[src/rtl/fp16_pkg.sv]
// Shared fp16 definitions: field widths, special encodings and the accumulator state set.
package fp16_pkg;

    localparam int unsigned FP16_W        = 16;
    localparam logic [15:0] FP16_POS_ZERO = 16'h0000;
    localparam logic [15:0] FP16_QNAN     = 16'h7E00;

    typedef enum logic [1:0] {IDLE, ACC, DONE} state_e;

endpackage

[src/rtl/fp16_add.sv]
// Combinational IEEE binary16 adder, round-to-nearest-even, with subnormals, infinities and NaN.
module fp16_add
    import fp16_pkg::*;
(
    input  logic [FP16_W-1:0] a,
    input  logic [FP16_W-1:0] b,
    output logic [FP16_W-1:0] result
);

    logic        a_nan, b_nan, a_inf, b_inf;
    logic [15:0] x, y;
    logic [4:0]  ex, ey, d;
    logic [13:0] mx, my, ysh, mask;
    logic [14:0] s;
    logic [5:0]  e;
    logic [14:0] packed_mag;
    logic        rnd, rs;

    always_comb begin
        a_nan = (&a[14:10]) && (|a[9:0]);
        b_nan = (&b[14:10]) && (|b[9:0]);
        a_inf = (&a[14:10]) && !(|a[9:0]);
        b_inf = (&b[14:10]) && !(|b[9:0]);

        // x always carries the larger magnitude so the difference never goes negative
        if (a[14:0] >= b[14:0]) begin
            x = a;
            y = b;
        end else begin
            x = b;
            y = a;
        end

        ex = (x[14:10] == 5'd0) ? 5'd1 : x[14:10];
        ey = (y[14:10] == 5'd0) ? 5'd1 : y[14:10];
        mx = {(x[14:10] != 5'd0), x[9:0], 3'b000};
        my = {(y[14:10] != 5'd0), y[9:0], 3'b000};
        d  = ex - ey;

        // Low three bits are guard, round and sticky
        mask = 14'd0;
        if (d >= 5'd14) begin
            ysh = {13'd0, |my};
        end else begin
            mask   = (14'd1 << d) - 14'd1;
            ysh    = my >> d;
            ysh[0] = ysh[0] | (|(my & mask));
        end

        if (x[15] == y[15]) s = {1'b0, mx} + {1'b0, ysh};
        else                s = {1'b0, mx} - {1'b0, ysh};

        e = {1'b0, ex};
        if (s[14]) begin
            s = {1'b0, s[14:2], s[1] | s[0]};
            e = e + 6'd1;
        end
        for (int i = 0; i < 13; i++) begin
            if (!s[13] && (e > 6'd1)) begin
                s = s << 1;
                e = e - 6'd1;
            end
        end

        rnd = s[2] & (s[1] | s[0] | s[3]);
        // Rounding carry ripples from fraction into exponent, covering subnormal->normal and overflow
        packed_mag = {(s[13] ? e[4:0] : 5'd0), s[12:3]} + {14'd0, rnd};

        rs = (s == 15'd0) ? (x[15] & y[15]) : x[15];

        if (a_nan || b_nan)      result = FP16_QNAN;
        else if (a_inf && b_inf) result = (a[15] != b[15]) ? FP16_QNAN : a;
        else if (a_inf)          result = a;
        else if (b_inf)          result = b;
        else if (e >= 6'd31)     result = {rs, 5'h1f, 10'h000};
        else                     result = {rs, packed_mag};
    end

endmodule

[src/rtl/fp16_accum_ctrl.sv]
// Streams len fp16 elements through one fp16_add into an accumulator and hands out the sum.
module fp16_accum_ctrl
    import fp16_pkg::*;
#(
    parameter int unsigned LEN_W = 8
) (
    input  logic              clk,
    input  logic              rst_n,
    input  logic              start,
    input  logic [LEN_W-1:0]  len,
    input  logic              abort,
    output logic              busy,
    input  logic [FP16_W-1:0] in_data,
    input  logic              in_valid,
    output logic              in_ready,
    output logic [FP16_W-1:0] out_data,
    output logic              out_valid,
    input  logic              out_ready
);

    state_e             state_q;
    logic [FP16_W-1:0]  acc_q;
    logic [LEN_W-1:0]   cnt_q;
    logic [LEN_W-1:0]   len_q;
    logic [FP16_W-1:0]  sum;

    fp16_add u_add (
        .a      (acc_q),
        .b      (in_data),
        .result (sum)
    );

    always_ff @(posedge clk or negedge rst_n) begin
        if (!rst_n) begin
            state_q <= IDLE;
            acc_q   <= FP16_POS_ZERO;
            cnt_q   <= '0;
            len_q   <= '0;
        end else if (abort) begin
            state_q <= IDLE;
            acc_q   <= FP16_POS_ZERO;
            cnt_q   <= '0;
        end else begin
            unique case (state_q)
                IDLE: begin
                    if (start) begin
                        len_q   <= len;
                        acc_q   <= FP16_POS_ZERO;
                        cnt_q   <= '0;
                        state_q <= (len != '0) ? ACC : DONE;
                    end
                end
                ACC: begin
                    if (in_valid) begin
                        acc_q <= sum;
                        cnt_q <= cnt_q + LEN_W'(1);
                        if (cnt_q == len_q - LEN_W'(1)) state_q <= DONE;
                    end
                end
                DONE: begin
                    if (out_ready) state_q <= IDLE;
                end
                default: state_q <= IDLE;
            endcase
        end
    end

    // Handshake strobes are masked by abort in the same cycle so nothing is accepted or delivered
    assign busy      = (state_q != IDLE);
    assign in_ready  = (state_q == ACC) && !abort;
    assign out_valid = (state_q == DONE) && !abort;
    assign out_data  = acc_q;

endmodule

[config.mk]
export PLATFORM = asap7
export DESIGN_NAME = fp16_accum_ctrl
export DESIGN_NICKNAME = d
export VERILOG_FILES = /design/src/rtl/fp16_pkg.sv /design/src/rtl/fp16_add.sv /design/src/rtl/fp16_accum_ctrl.sv
export SDC_FILE = /design/constraint.sdc
export NUM_CORES = 1
export LEC_CHECK = 0
export BUFFER_PORTS_ARGS = -buffer_cell BUFx4_ASAP7_75t_R
export CORE_UTILIZATION = 60
export CORNER = TC
export DETAILED_ROUTE_END_ITERATION = 6
export GPL_TIMING_DRIVEN = 0
export PLACE_DENSITY = 0.76
export SLEW_MARGIN = 25
export SYNTH_ARGS = -nofsm -noshare
export SYNTH_HDL_FRONTEND = slang
export SYNTH_SLANG_ARGS = --single-unit
[constraint.sdc]
# times in ps, capacitances in fF
create_clock -name clk -period 1970 [get_ports clk]
set_input_delay 394 -clock clk [delete_from_list [all_inputs] [get_ports clk]]
set_output_delay 394 -clock clk [all_outputs]
set_load 2 [all_outputs]
# Yosys cells after proc, flatten, opt, wreduce, memory -nomap -nowiden
# Cells that the tools add are included.
# word_totals
register_bits,34
in_bits,30
# classes
add_sub_neg,21
order_cmp,16
eq_ne,11
shifts,2
n_mux,57
bitwise_logic,8
n_reduce_logical,56
# ops
op,count
two-way mux 15 bit,15
two-way mux 16 bit,10
two-way mux 6 bit,14
"> comparator 6 x 1 -> 1 bit, second input constant",13
"subtractor 6 x 1 -> 6 bit, second input constant",13
case mux 16 bit (2 select lines),1
two-way mux 14 bit,2
two-way mux 8 bit,3
logical AND 1 bit,20
OR reduction 10 bit,2
zero test 1 bit,16
case mux 8 bit (2 select lines),1
adder 14 x 14 -> 15 bit,1
adder 15 x 1 -> 15 bit,1
greater-or-equal comparator 15 bit,1
zero test 15 bit,1
two-way mux 5 bit,3
AND reduction 5 bit,3
subtractor 14 x 14 -> 15 bit,1
bitwise AND 14 bit,1
OR reduction 14 bit,1
"<< shifter 1 x 5 -> 14 bit, first input constant",1
right shift 14 x 5 -> 14 bit,1
"subtractor 14 x 1 -> 14 bit, second input constant",1
30 further kinds,45

# Depth between registers and ports, before layout
# Gate-level depths: netlist of run 1.
# logic_depth
depth_word,66
mapped_depth,47
mapped_depth_nobuf,38

# Hierarchy
# A second synthesis of run 1 with hierarchy kept.
# unflattened
hier_cells,1243
hier_area_um2,141.776
# by_module_without_submodules
mod,n_inst,cells_per_inst,area_each_um2,seq_area_each_um2
fp16_add,1,1056,114.001,0.000
fp16_accum_ctrl,1,187,27.775,12.889

# Least setup slack after synthesis of run 1
# No wires, ideal clock.
# synth_path
path_kind,input to register
startpoint,input port in_data[13]
endpoint,register acc_q[11] (netlist: out_data[11])
t_arrival_ps,1879.5
required_time_ps,1943.3
setup_slack_ps,63.9
cell_stages,44
cell_sequence,BUFx2 > XNOR2x2 > OR4x1 > OR4x1 > OR3x1 > BUFx3 > AO221x1 > NAND2x1 > XNOR2x2 > AND2x2 > OA211x2 > OR4x1 > BUFx6f > XNOR2x1 > AND4x1 > OA21x2 > OAI21x1 > AO211x2 > (+8 left out) > XNOR2x1 > OR5x1 > AND5x2 > AOI21x1 > XNOR2x2 > AND3x1 > XOR2x2 > OR4x1 > BUFx3 > AOI221x1 > XNOR2x2 > AND5x1 > XNOR2x2 > XNOR2x1 > OR5x1 > AND2x2 > OA211x2 > OAI22x1
# synth_via
elab_chain_len,65
# synth_rtl
element,line,rtl
from (decl),fp16_accum_ctrl.sv:13,"input logic [FP16_W-1:0] in_data,"
greater-or-equal comparator 15 bit,fp16_add.sv:26,if (a[14:0] >= b[14:0]) begin
two-way mux 16 bit,fp16_add.sv:26,
zero test 5 bit (on tied branches),"fp16_add.sv:34, fp16_add.sv:35",
two-way mux 5 bit (on tied branches),"fp16_add.sv:34, fp16_add.sv:35",
subtractor 5 bit,fp16_add.sv:38,d = ex - ey;
<< shifter 1 x 5 -> 14 bit,fp16_add.sv:45,mask = (14'd1 << d) - 14'd1;
subtractor 14 x 1 -> 14 bit,fp16_add.sv:45,
bitwise AND 14 bit,fp16_add.sv:47,ysh[0] = ysh[0] | (|(my & mask));
(+49 left out),--,
two-way mux 15 bit,fp16_add.sv:75,"else if (e >= 6'd31) result = {rs, 5'h1f, 10'h000};"
two-way mux 16 bit,fp16_add.sv:74,else if (b_inf) result = b;
two-way mux 16 bit,fp16_add.sv:73,else if (a_inf) result = a;
two-way mux 16 bit,fp16_add.sv:72,else if (a_inf && b_inf) result = (a[15] != b[15]) ? FP16_QNAN : a;
two-way mux 16 bit,fp16_add.sv:71,if (a_nan || b_nan) result = FP16_QNAN;
two-way mux 16 bit,fp16_accum_ctrl.sv:54,if (in_valid) begin
case mux 16 bit (2 select lines),fp16_accum_ctrl.sv:44,unique case (state_q)
two-way mux 16 bit,fp16_accum_ctrl.sv:39,end else if (abort) begin
to (signal assigned),fp16_accum_ctrl.sv:55,acc_q <= sum;
to (decl),fp16_accum_ctrl.sv:22,logic [FP16_W-1:0] acc_q;
# Parallel ways exist; a longest one is shown, timed or not. The select of a mux whose other input is x is not followed.
# A chain may end at the register's enable or synchronous reset.

# Worst setup path in the final report of run 1
# layout_path
startpoint,input port in_data[14]
endpoint,register acc_q[11] (netlist: out_data[11])
# The elaborated chain is that of the path after synthesis.

==> out/qor.txt, run 1 <==
Status: finished, final reports clean
Mapped cell area: 139 sq um
Main flop type after synthesis: DFFASRHQNx1
Pre-antenna DRT Iters: 4
Clock slew seen by the registers of the worst setup and hold paths: 20 ps
Clock Path Buffers: 2
Yosys warns: 1
Multi-input logic area: 119 sq um
Drt via density: 8.58
Area contributors post-synth: DFFASRHQNx1 9.3%, AO21x1 8.0%, XNOR2x2 7.6%
Simple-gate area share of the yosys netlist: 35.1%
Final worst setup slack: 30.6 ps
Post-synthesis compound-gate area fraction: 37.9%
Ports: 49
Hold Crit Class: reg -> reg
PortBufs: 44
Chip height: 17.2 microns
Core area: 229 sq um
Synth unique cells: 46
Clk sinks: 34
Fmax: 0.516 GHz
Die width: 17.2 microns
Crit-path max FO: 10
Max-cap check violation count: 0
Syn Area/Cell: 0.115 sq um
DP HPWL: 2710 microns
# rows: 56
Final Core Density: 65.4%
Final #Nets: 1334
GRT M4 Usage: 1.54%
Syn-to-layout area delta: 8.11%
GRT overflow: 0
Most Used Layer, Global Route: M2
GR Util M2: 30.6%
Final hold vios: 0
Post-synth top area share: 9.28%
CP Launch Type: input port
Initial Utilization: 60.5%
Setup Skew: 4.41 ps
Synth async-reset ratio: 100%
Cells after Synth: 1210
Critical path required time: 2003 ps
Gr usage total: 13.0%
Remaining DRCs: 0
Largest net degree at the start of global routing: 35
Yosys top cell by area: DFFASRHQNx1
Adder-cell share of the synthesized area: 1.51%
Worst skew pair latency: 54 ps
Main combinational cell family by area after synthesis: compound AO/OA/AOI/OAI gates
Final setup fails: 0
Fill cells: 1367
Crit path max-delay cell type: OR5x1
Inserted Diodes: 0
WS Path Type: in -> reg
CTS tree: done
GR Layer Usage M3: 29.0%
Root buffer cell: BUFx4
Xor/xnor cell area share of the yosys netlist: 10.8%
Sequential area share after synthesis: 9.28%
Synth Register Bits: 34
Tcrit/Tclk final: 98.4%
Worst stage delay on the critical path: 64 ps
First-pass GRT wire length: 5200 microns
Iter 0 DRT Violations: 271
Slew Limit Fails: 0
Finished Layout Cells: 1415
Htree depth: 2
RePlAce Congestion: 0.604
DRT antenna net count: 0
Worst EP arrival: 1973 ps
Pre-CTS setup slack: -47.2 ps
Relative slew slack: 70.9%
CP endpoint kind: register
Vias: 12100
WHS: 74.6 ps
Num CTS Buffers: 5
Cells after DPL: 1399
Vias in the first global route: 10700
Cts hold-fix bufs: 0
Worst Max-Slew Pin Slew: 93.1 ps
WL/cell: 2.34 microns
Layout cell share with drive strength beyond 1: 38.4%
Total Wirelength: 3320 microns
Die area: 296 sq um
Tmin final: 1939 ps
Reg area: 12.9 sq um
[cell usage in the layout, fill, tap and decap left out, types with 5 or more instances in the layout]
cell type	count
NAND3x1	14
AO32x1	13
AND2x2	89
MAJx2	16
BUFx3	24
OAI21x1	34
AND4x1	25
OA22x2	8
OA31x2	11
AO221x1	9
BUFx4	49
AOI211x1	22
AND5x1	6
AO31x2	11
AOI21x1	54
OA21x2	67
XOR2x2	22
BUFx2	33
NAND2x1	102
OR3x1	59
OR2x2	25
XNOR2x2	66
OAI22x1	9
NOR3x1	10
DFFASRHQNx1	34
INVx1	61
AND3x1	81
OR4x1	30
NOR2x1	53
XNOR2x1	5
AO211x2	14
AO21x1	127
BUFx6f	7
TIEHIx1	34
OA211x2	42
OR5x1	10
[cell usage after synthesis, drive strengths merged (13+ instances only)]
| master | count |
|---|---|
| AO21 | 129 |
| AND4 | 25 |
| AOI21 | 54 |
| OR4 | 31 |
| OA21 | 67 |
| AO32 | 13 |
| OAI21 | 34 |
| OA211 | 42 |
| BUF | 55 |
| XNOR2 | 71 |
| DFFASRHQN | 34 |
| XOR2 | 22 |
| AND2 | 91 |
| NOR2 | 53 |
| INV | 61 |
| MAJ | 16 |
| AOI211 | 22 |
| AO211 | 14 |
| OR2 | 25 |
| OR3 | 59 |
| AND3 | 82 |
| NAND2 | 105 |
| NAND3 | 15 |
[final timing paths]
check,slack (ps),from,cells after the start,end
setup reg to reg,307,out_data[12]$_DFFE_PN0P_,45,out_data[11]$_DFFE_PN0P_
min in group asynchronous,350,rst_n,1,len_q[5]$_DFFE_PN0P_
hold / removal,75,state_q[0]$_DFFE_PN0P_,1,state_q[0]$_DFFE_PN0P_
max in group asynchronous,1591,rst_n,1,out_data[9]$_DFFE_PN0P_
setup / recovery,31,in_data[14],45,out_data[11]$_DFFE_PN0P_
hold reg to reg,75,state_q[0]$_DFFE_PN0P_,1,state_q[0]$_DFFE_PN0P_
[logic make-up (layout without fill, tap and decap cells)]
kind of cell | Yosys count | in the layout
compound gates | 435 | 435
xor+xnor | 93 | 93
fa+ha+maj | 16 | 16
buf+inv | 116 | 176
flops | 34 | 34
other cells | 1 | 34
simple gates | 515 | 515
[state kept, by name, summed over array words and instances (netlist names)]
name	cells
len_q	8
state_q	2
cnt_q	8
out_data	16
[area by class of cell]
class,instances,area share (%)
well taps,112,2.18
flip-flops and latches,34,8.59
tie cells,34,0.991
inverters,61,1.78
plain buffers,55,3.14
clock buffers,6,0.457
multi-input cells,1059,79.3
repair buffers,54,3.61
[critical path: cells and delay by family]
family | cells | cell delay, ps
buffers and inverters | 7 | 189
AOI/OAI and AO/OA | 14 | 450
xor gates and xnor gates | 8 | 295
and+or+nand+nor | 16 | 620
[timing repair]
item                                    CTS  global route
endpoints found under the setup margin    0            15
gates resized for setup                   0             5
setup buffers                             0            10
[metal layers]
layer  up-vias  wire length, microns
M7           -                     0
M6           0                     0
M5           0                    36
M4          49                   353
M3         839                  1750
M2        6641                  1180
M1        4617                     -
[per-stage QoR]
stage / instance area, sq um / setup TNS (ps)
2_1_floorplan: 140 / 0
3_3_place_gp: 148 / -283
3_5_place_dp: 148 / -320
4_1_cts: 149 / 0
5_1_grt: 150 / -2.45
6_report: 150 / 0
Power of run 1 is left out: the tool's default activity adds up to more than one toggle a clock period on the data nets, which glitch-free logic cannot reach.
==> run 2, diff against run 1 <==
--- a/config.mk
+++ b/config.mk
@@ -6,6 +6,7 @@
 export NUM_CORES = 1
 export LEC_CHECK = 0
 export BUFFER_PORTS_ARGS = -buffer_cell BUFx4_ASAP7_75t_R
+export CORE_ASPECT_RATIO = 1.5
 export CORE_UTILIZATION = 60
 export CORNER = TC
 export DETAILED_ROUTE_END_ITERATION = 6
==> run 2 against run 1 <==
Register-to-register slack improved by 6 ps. Sequential share of layout area decreased by 0.056 points. Cell count increased by 2.0%. Wire length increased by 2.7%. Cell area increased by 0.65%. Global-route usage increased by 0.41 points. Die area increased by 0.42%. Non-clock buffer count increased by 4. Sequential cell count unchanged. Critical path depth increased by 1. First-iteration DRC count decreased by 8.9%. Via count decreased by 2.4%. Largest cell class unchanged.
==> out/qor.txt, run 2 (synthesis results as in run 1) <==
Status: finished, final reports clean
Worst EP arrival: 1966 ps (-7 ps)
Final setup fails: 0 (unchanged)
# rows: 68 (+21%)
Tmin final: 1930 ps (-9.08 ps)
PortBufs: 44 (unchanged)
Max-cap check violation count: 0 (unchanged)
First-pass GRT wire length: 5250 microns (+0.92%)
Hold Crit Class: reg -> reg
Core area: 227 sq um (-1.0%)
DP HPWL: 2840 microns (+5.0%)
GRT overflow: 0 (unchanged)
Clock Path Buffers: 2 (unchanged)
Worst stage delay on the critical path: 52 ps (-12 ps)
Crit path max-delay cell type: OR5x1
Max FFs per register: 16 (unchanged)
Final #Nets: 1338 (+0.30%)
Setup Skew: 4.16 ps (-0.253 ps)
Crit-path most repeated cell: XNOR2x2
Final hold vios: 0 (unchanged)
Cts hold-fix bufs: 0 (unchanged)
Relative slew slack: 71.0% (+0.11 points)
Initial Utilization: 61.2% (+0.64 points)
Most frequent cells in the layout: 127 x AO21x1, 101 x NAND2x1, 89 x AND2x2, 81 x AND3x1, 67 x OA21x2
Worst skew pair latency: 55 ps (about the same)
Tcrit/Tclk final: 98.0% (-0.46 points)
Iter 0 DRT Violations: 247 (-8.9%)
Vias in the first global route: 10700 (+0.66%)
Critical path required time: 2005 ps (+2 ps)
Remaining DRCs: 0 (unchanged)
Root buffer cell: BUFx4
Total Wirelength: 3410 microns (+2.7%)
Clk sinks: 34 (unchanged)
Most common cell after layout, fill and taps aside: AO21x1
CTS tree: done
Drt via density: 8.21 (-4.3%)
Clock slew seen by the registers of the worst setup and hold paths: 21 ps (about the same)
Fmax: 0.518 GHz (+0.47%)
Slew Limit Fails: 0 (unchanged)
Gr usage total: 13.4% (+0.41 points)
Setup tns final: 0 ps (unchanged)
Crit-path max FO: 10 (unchanged)
Ports: 49 (unchanged)
CP endpoint kind: register
RePlAce Congestion: 0.646 (+6.8%)
Largest net degree at the start of global routing: 35 (unchanged)
Layout cell share with drive strength beyond 1: 38.6% (+0.19 points)
Die width: 14.4 microns (-16%)
Inserted Diodes: 0 (unchanged)
Num CTS Buffers: 5 (unchanged)
CP Launch Type: input port
Htree depth: 2 (unchanged)
Syn-to-layout area delta: 8.81%
Pre-antenna DRT Iters: 4 (unchanged)
WS Path Type: in -> reg
WL/cell: 2.36 microns (+0.75%)
Worst Max-Slew Pin Slew: 92.8 ps (-0.365 ps)
Chip height: 20.6 microns (+20%)
Vias: 11900 (-2.4%)
Fill cells: 1407 (+2.9%)
Die area: 297 sq um (+0.42%)
DRT antenna net count: 0 (unchanged)
run 2: critical path: cells and delay by family:
kind | cells | cell delay [ps]
AO/OA/AOI/OAI | 14 | 456
XOR/XNOR | 9 | 325
buffers and inverters | 8 | 216
AND/OR/NAND/NOR | 15 | 552
run 2: final cells by class:
class                   count  area, sq um  area share, %
plain buffers              55         4.71           3.12
flip-flops and latches     34         12.9           8.53
inverters                  61         2.67           1.77
tie cells                  34         1.49          0.984
well taps                 136         3.97           2.62
multi-input cells        1059          119           78.7
repair buffers             58         5.77           3.82
clock buffers               6        0.685          0.454
run 2: routing by layer:
metal	wire [microns]	vias up	global-route usage, %	share of wire (%)
M7	8	-	0	0.23
M6	1	4	0	0.029
M4	247	92	1.24	7.2
M1	-	4628	-	-
M2	1060	6514	25.6	31
M3	1940	608	32.7	57
M5	148	4	4.27	4.3
run 2: timing repair:
item / 4_1_cts / 5_1_grt
endpoints found under the setup margin: 0 / 15
setup buffers: 0 / 14
resized for setup: 0 / 5
run 2: worst paths after layout:
kind                                           from                  endpoint  slack (ps)  depth (start not counted)
min in group asynchronous                     rst_n      len_q[5]$_DFFE_PN0P_         351                          1
min reg2reg                  state_q[0]$_DFFE_PN0P_    state_q[0]$_DFFE_PN0P_          74                          1
max reg2reg                out_data[12]$_DFFE_PN0P_  out_data[11]$_DFFE_PN0P_         313                         46
max in group asynchronous                     rst_n   out_data[2]$_DFFE_PN0P_        1592                          1
max                                     in_data[14]  out_data[11]$_DFFE_PN0P_          40                         46
min                          state_q[0]$_DFFE_PN0P_    state_q[0]$_DFFE_PN0P_          74                          1
run 2: metrics by stage:
| step | utilization (%) | instance area, sq um | setup WS, ps | hold slack, ps | instances |
|---|---|---|---|---|---|
| after global routing | 66.5 | 151 | -2.26 | 76.6 | 1443 |
| after CTS | 65.8 | 149 | 3.70 | 73.9 | 1429 |
| after floorplan | - | 140 | 63.9 | 67.5 | 1243 |
| after detailed placement | 65.5 | 149 | -54.1 | 74.0 | 1423 |
| final | 66.5 | 151 | 39.7 | 73.8 | 1443 |
| after global placement | 65.5 | 149 | -48.4 | 72.3 | 1423 |
Power of run 2 is left out for the same reason.
==> run 3, diff against run 2 <==
--- a/config.mk
+++ b/config.mk
@@ -10,9 +10,8 @@
 export CORE_UTILIZATION = 60
 export CORNER = TC
 export DETAILED_ROUTE_END_ITERATION = 6
-export GPL_TIMING_DRIVEN = 0
 export PLACE_DENSITY = 0.76
-export SLEW_MARGIN = 25
+export SLEW_MARGIN = 20
 export SYNTH_ARGS = -nofsm -noshare
 export SYNTH_HDL_FRONTEND = slang
 export SYNTH_SLANG_ARGS = --single-unit
==> run 3 against run 2 <==
Register-to-register slack lost 15 ps. Setup slack gained 5.2 ps. Clock-buffer cell count grew 1. Clock skew shrank 0.80 ps. Core utilization shrank 0.78 points. Cell count shrank 1.4%. Hold slack gained 0.65 ps. Global-route usage grew 0.24 points. Via count grew 0.62%. Wire length grew 1.4%.
==> out/qor.txt, run 3 (synthesis results as in run 1) <==
Worst Max-Slew Pin Slew: 136 ps (+43.7 ps)
Setup tns final: 0 ps (unchanged)
Drt via density: 8.38 (+2.0%)
Pre-antenna DRT Iters: 4 (unchanged)
Die width: 14.4 microns (unchanged)
Post-CTS sizing: 0 (unchanged)
Tcrit/Tclk final: 97.7% (-0.26 points)
Final hold vios: 0 (unchanged)
Vias in the first global route: 10800 (+0.51%)
CP Launch Type: input port
Chip height: 20.6 microns (unchanged)
First-pass GRT wire length: 5330 microns (+1.7%)
Worst stage delay on the critical path: 65 ps (+13 ps)
Syn-to-layout area delta: 7.53%
Num CTS Buffers: 5 (unchanged)
CTS tree: done
Crit path max-delay cell type: OR4x1
Vias: 11900 (+0.62%)
Inserted Diodes: 0 (unchanged)
Clk sinks: 34 (unchanged)
Most common cell after layout, fill and taps aside: AO21x1
PortBufs: 48 (+9.1%)
Clock Path Buffers: 2 (unchanged)
Setup Skew: 3.36 ps (-0.803 ps)
Status: finished, final reports clean
Slew Limit Fails: 0 (unchanged)
WS Path Type: in -> reg
Worst skew pair latency: 56 ps (about the same)
Layout cell share with drive strength beyond 1: 37.3% (-1.3 points)
Max-cap check violation count: 0 (unchanged)
Hold Crit Class: reg -> reg
Iter 0 DRT Violations: 287 (+16%)
Final setup fails: 0 (unchanged)
GR Util M2: 26.0% (+0.36 points)
Final #Nets: 1316 (-1.6%)
Post-CTS setup repair buffer count: 0 (unchanged)
Most frequent cells in the layout: 127 x AO21x1, 104 x NAND2x1, 89 x AND2x2, 81 x AND3x1, 67 x OA21x2
Largest net degree at the start of global routing: 42 (+20%)
Max FFs per register: 16 (unchanged)
GR Layer Usage M3: 33.2% (+0.48 points)
Relative slew slack: 57.3% (-14 points)
Fmax: 0.519 GHz (+0.27%)
Htree depth: 2 (unchanged)
Root buffer cell: BUFx4
RePlAce Congestion: 0.699 (+8.4%)
Critical path required time: 2005 ps (about the same)
Ports: 49 (unchanged)
Crit-path max FO: 18 (+8)
Gr usage total: 13.6% (+0.24 points)
CP endpoint kind: register
GRT M4 Usage: 1.23% (-0.013 points)
Crit-path most repeated cell: OR4x1
DRT antenna net count: 0 (unchanged)
Most Used Layer, Global Route: M3
DP HPWL: 2910 microns (+2.3%)
Initial Utilization: 61.2% (unchanged)
WL/cell: 2.43 microns (+2.8%)
Cts hold-fix bufs: 0 (unchanged)
Total Wirelength: 3450 microns (+1.4%)
Worst EP arrival: 1960 ps (-5 ps)
Tmin final: 1925 ps (-5.16 ps)
RSZ-0062 raised after global routing: no
Die area: 297 sq um (unchanged)
Remaining DRCs: 0 (unchanged)
GRT overflow: 0 (unchanged)
# rows: 68 (unchanged)
Clock slew seen by the registers of the worst setup and hold paths: 21 ps (about the same)
Core area: 227 sq um (unchanged)
-- run 3: changes by cell type in the layout (fill, tap and decap cells not counted), sizes merged --
cell,before,now
BUF,119,98
INV,61,62
-- run 3: routing by layer --
| metal | wire length, microns | share of wire, % |
|---|---|---|
| M2 | 1080 | 31 |
| M4 | 230 | 6.7 |
| M5 | 150 | 4.3 |
| M3 | 1970 | 57 |
| M7 | 19 | 0.55 |
| M6 | 0 | 0 |
-- run 3: through the flow --
| stage | utilization [%] | cells | instance area (sq um) | worst slack (ps) | hold slack [ps] |
|---|---|---|---|---|---|
| floorplan | - | 1243 | 140 | 63.9 | 67.5 |
| global placement | 65.3 | 1415 | 148 | 20.5 | 74.4 |
| detailed placement | 65.3 | 1415 | 148 | 8.60 | 75.6 |
| CTS | 65.8 | 1423 | 149 | 65.1 | 75.7 |
| global route | 65.8 | 1423 | 149 | 9.58 | 78.5 |
| finish | 65.8 | 1423 | 149 | 44.8 | 74.4 |
-- run 3: path summary, 6_finish.rpt --
kind                                           from  slack [ps]                  endpoint  cells past startpoint
max                                     in_data[11]          45  out_data[11]$_DFFE_PN0P_                     42
min                          state_q[0]$_DFFE_PN0P_          74    state_q[0]$_DFFE_PN0P_                      1
max reg2reg                out_data[14]$_DFFE_PN0P_         298  out_data[11]$_DFFE_PN0P_                     41
min in group asynchronous                     rst_n         350      cnt_q[6]$_DFFE_PN0P_                      1
max in group asynchronous                     rst_n        1594   out_data[6]$_DFFE_PN0P_                      1
min reg2reg                  state_q[0]$_DFFE_PN0P_          74    state_q[0]$_DFFE_PN0P_                      1
-- run 3: layout make-up --
| type | count | area [sq um] |
|---|---|---|
| clock inverter | 1 | 0.0875 |
| sequential | 34 | 12.9 |
| tap | 136 | 3.97 |
| multi-input combinational | 1059 | 119 |
| timing repair buffer | 91 | 8.78 |
| fill | 1436 | 77.7 |
| tie | 34 | 1.49 |
| inverter | 61 | 2.67 |
| clock buffer | 7 | 0.889 |
-- run 3: worst max-delay path: cells and delay by family --
family          cells  cell delay (ps)
simple gates       20              817
compound gates     15              507
buf+inv             4              125
xor+xnor            3               99
Power of run 3 is left out for the same reason.
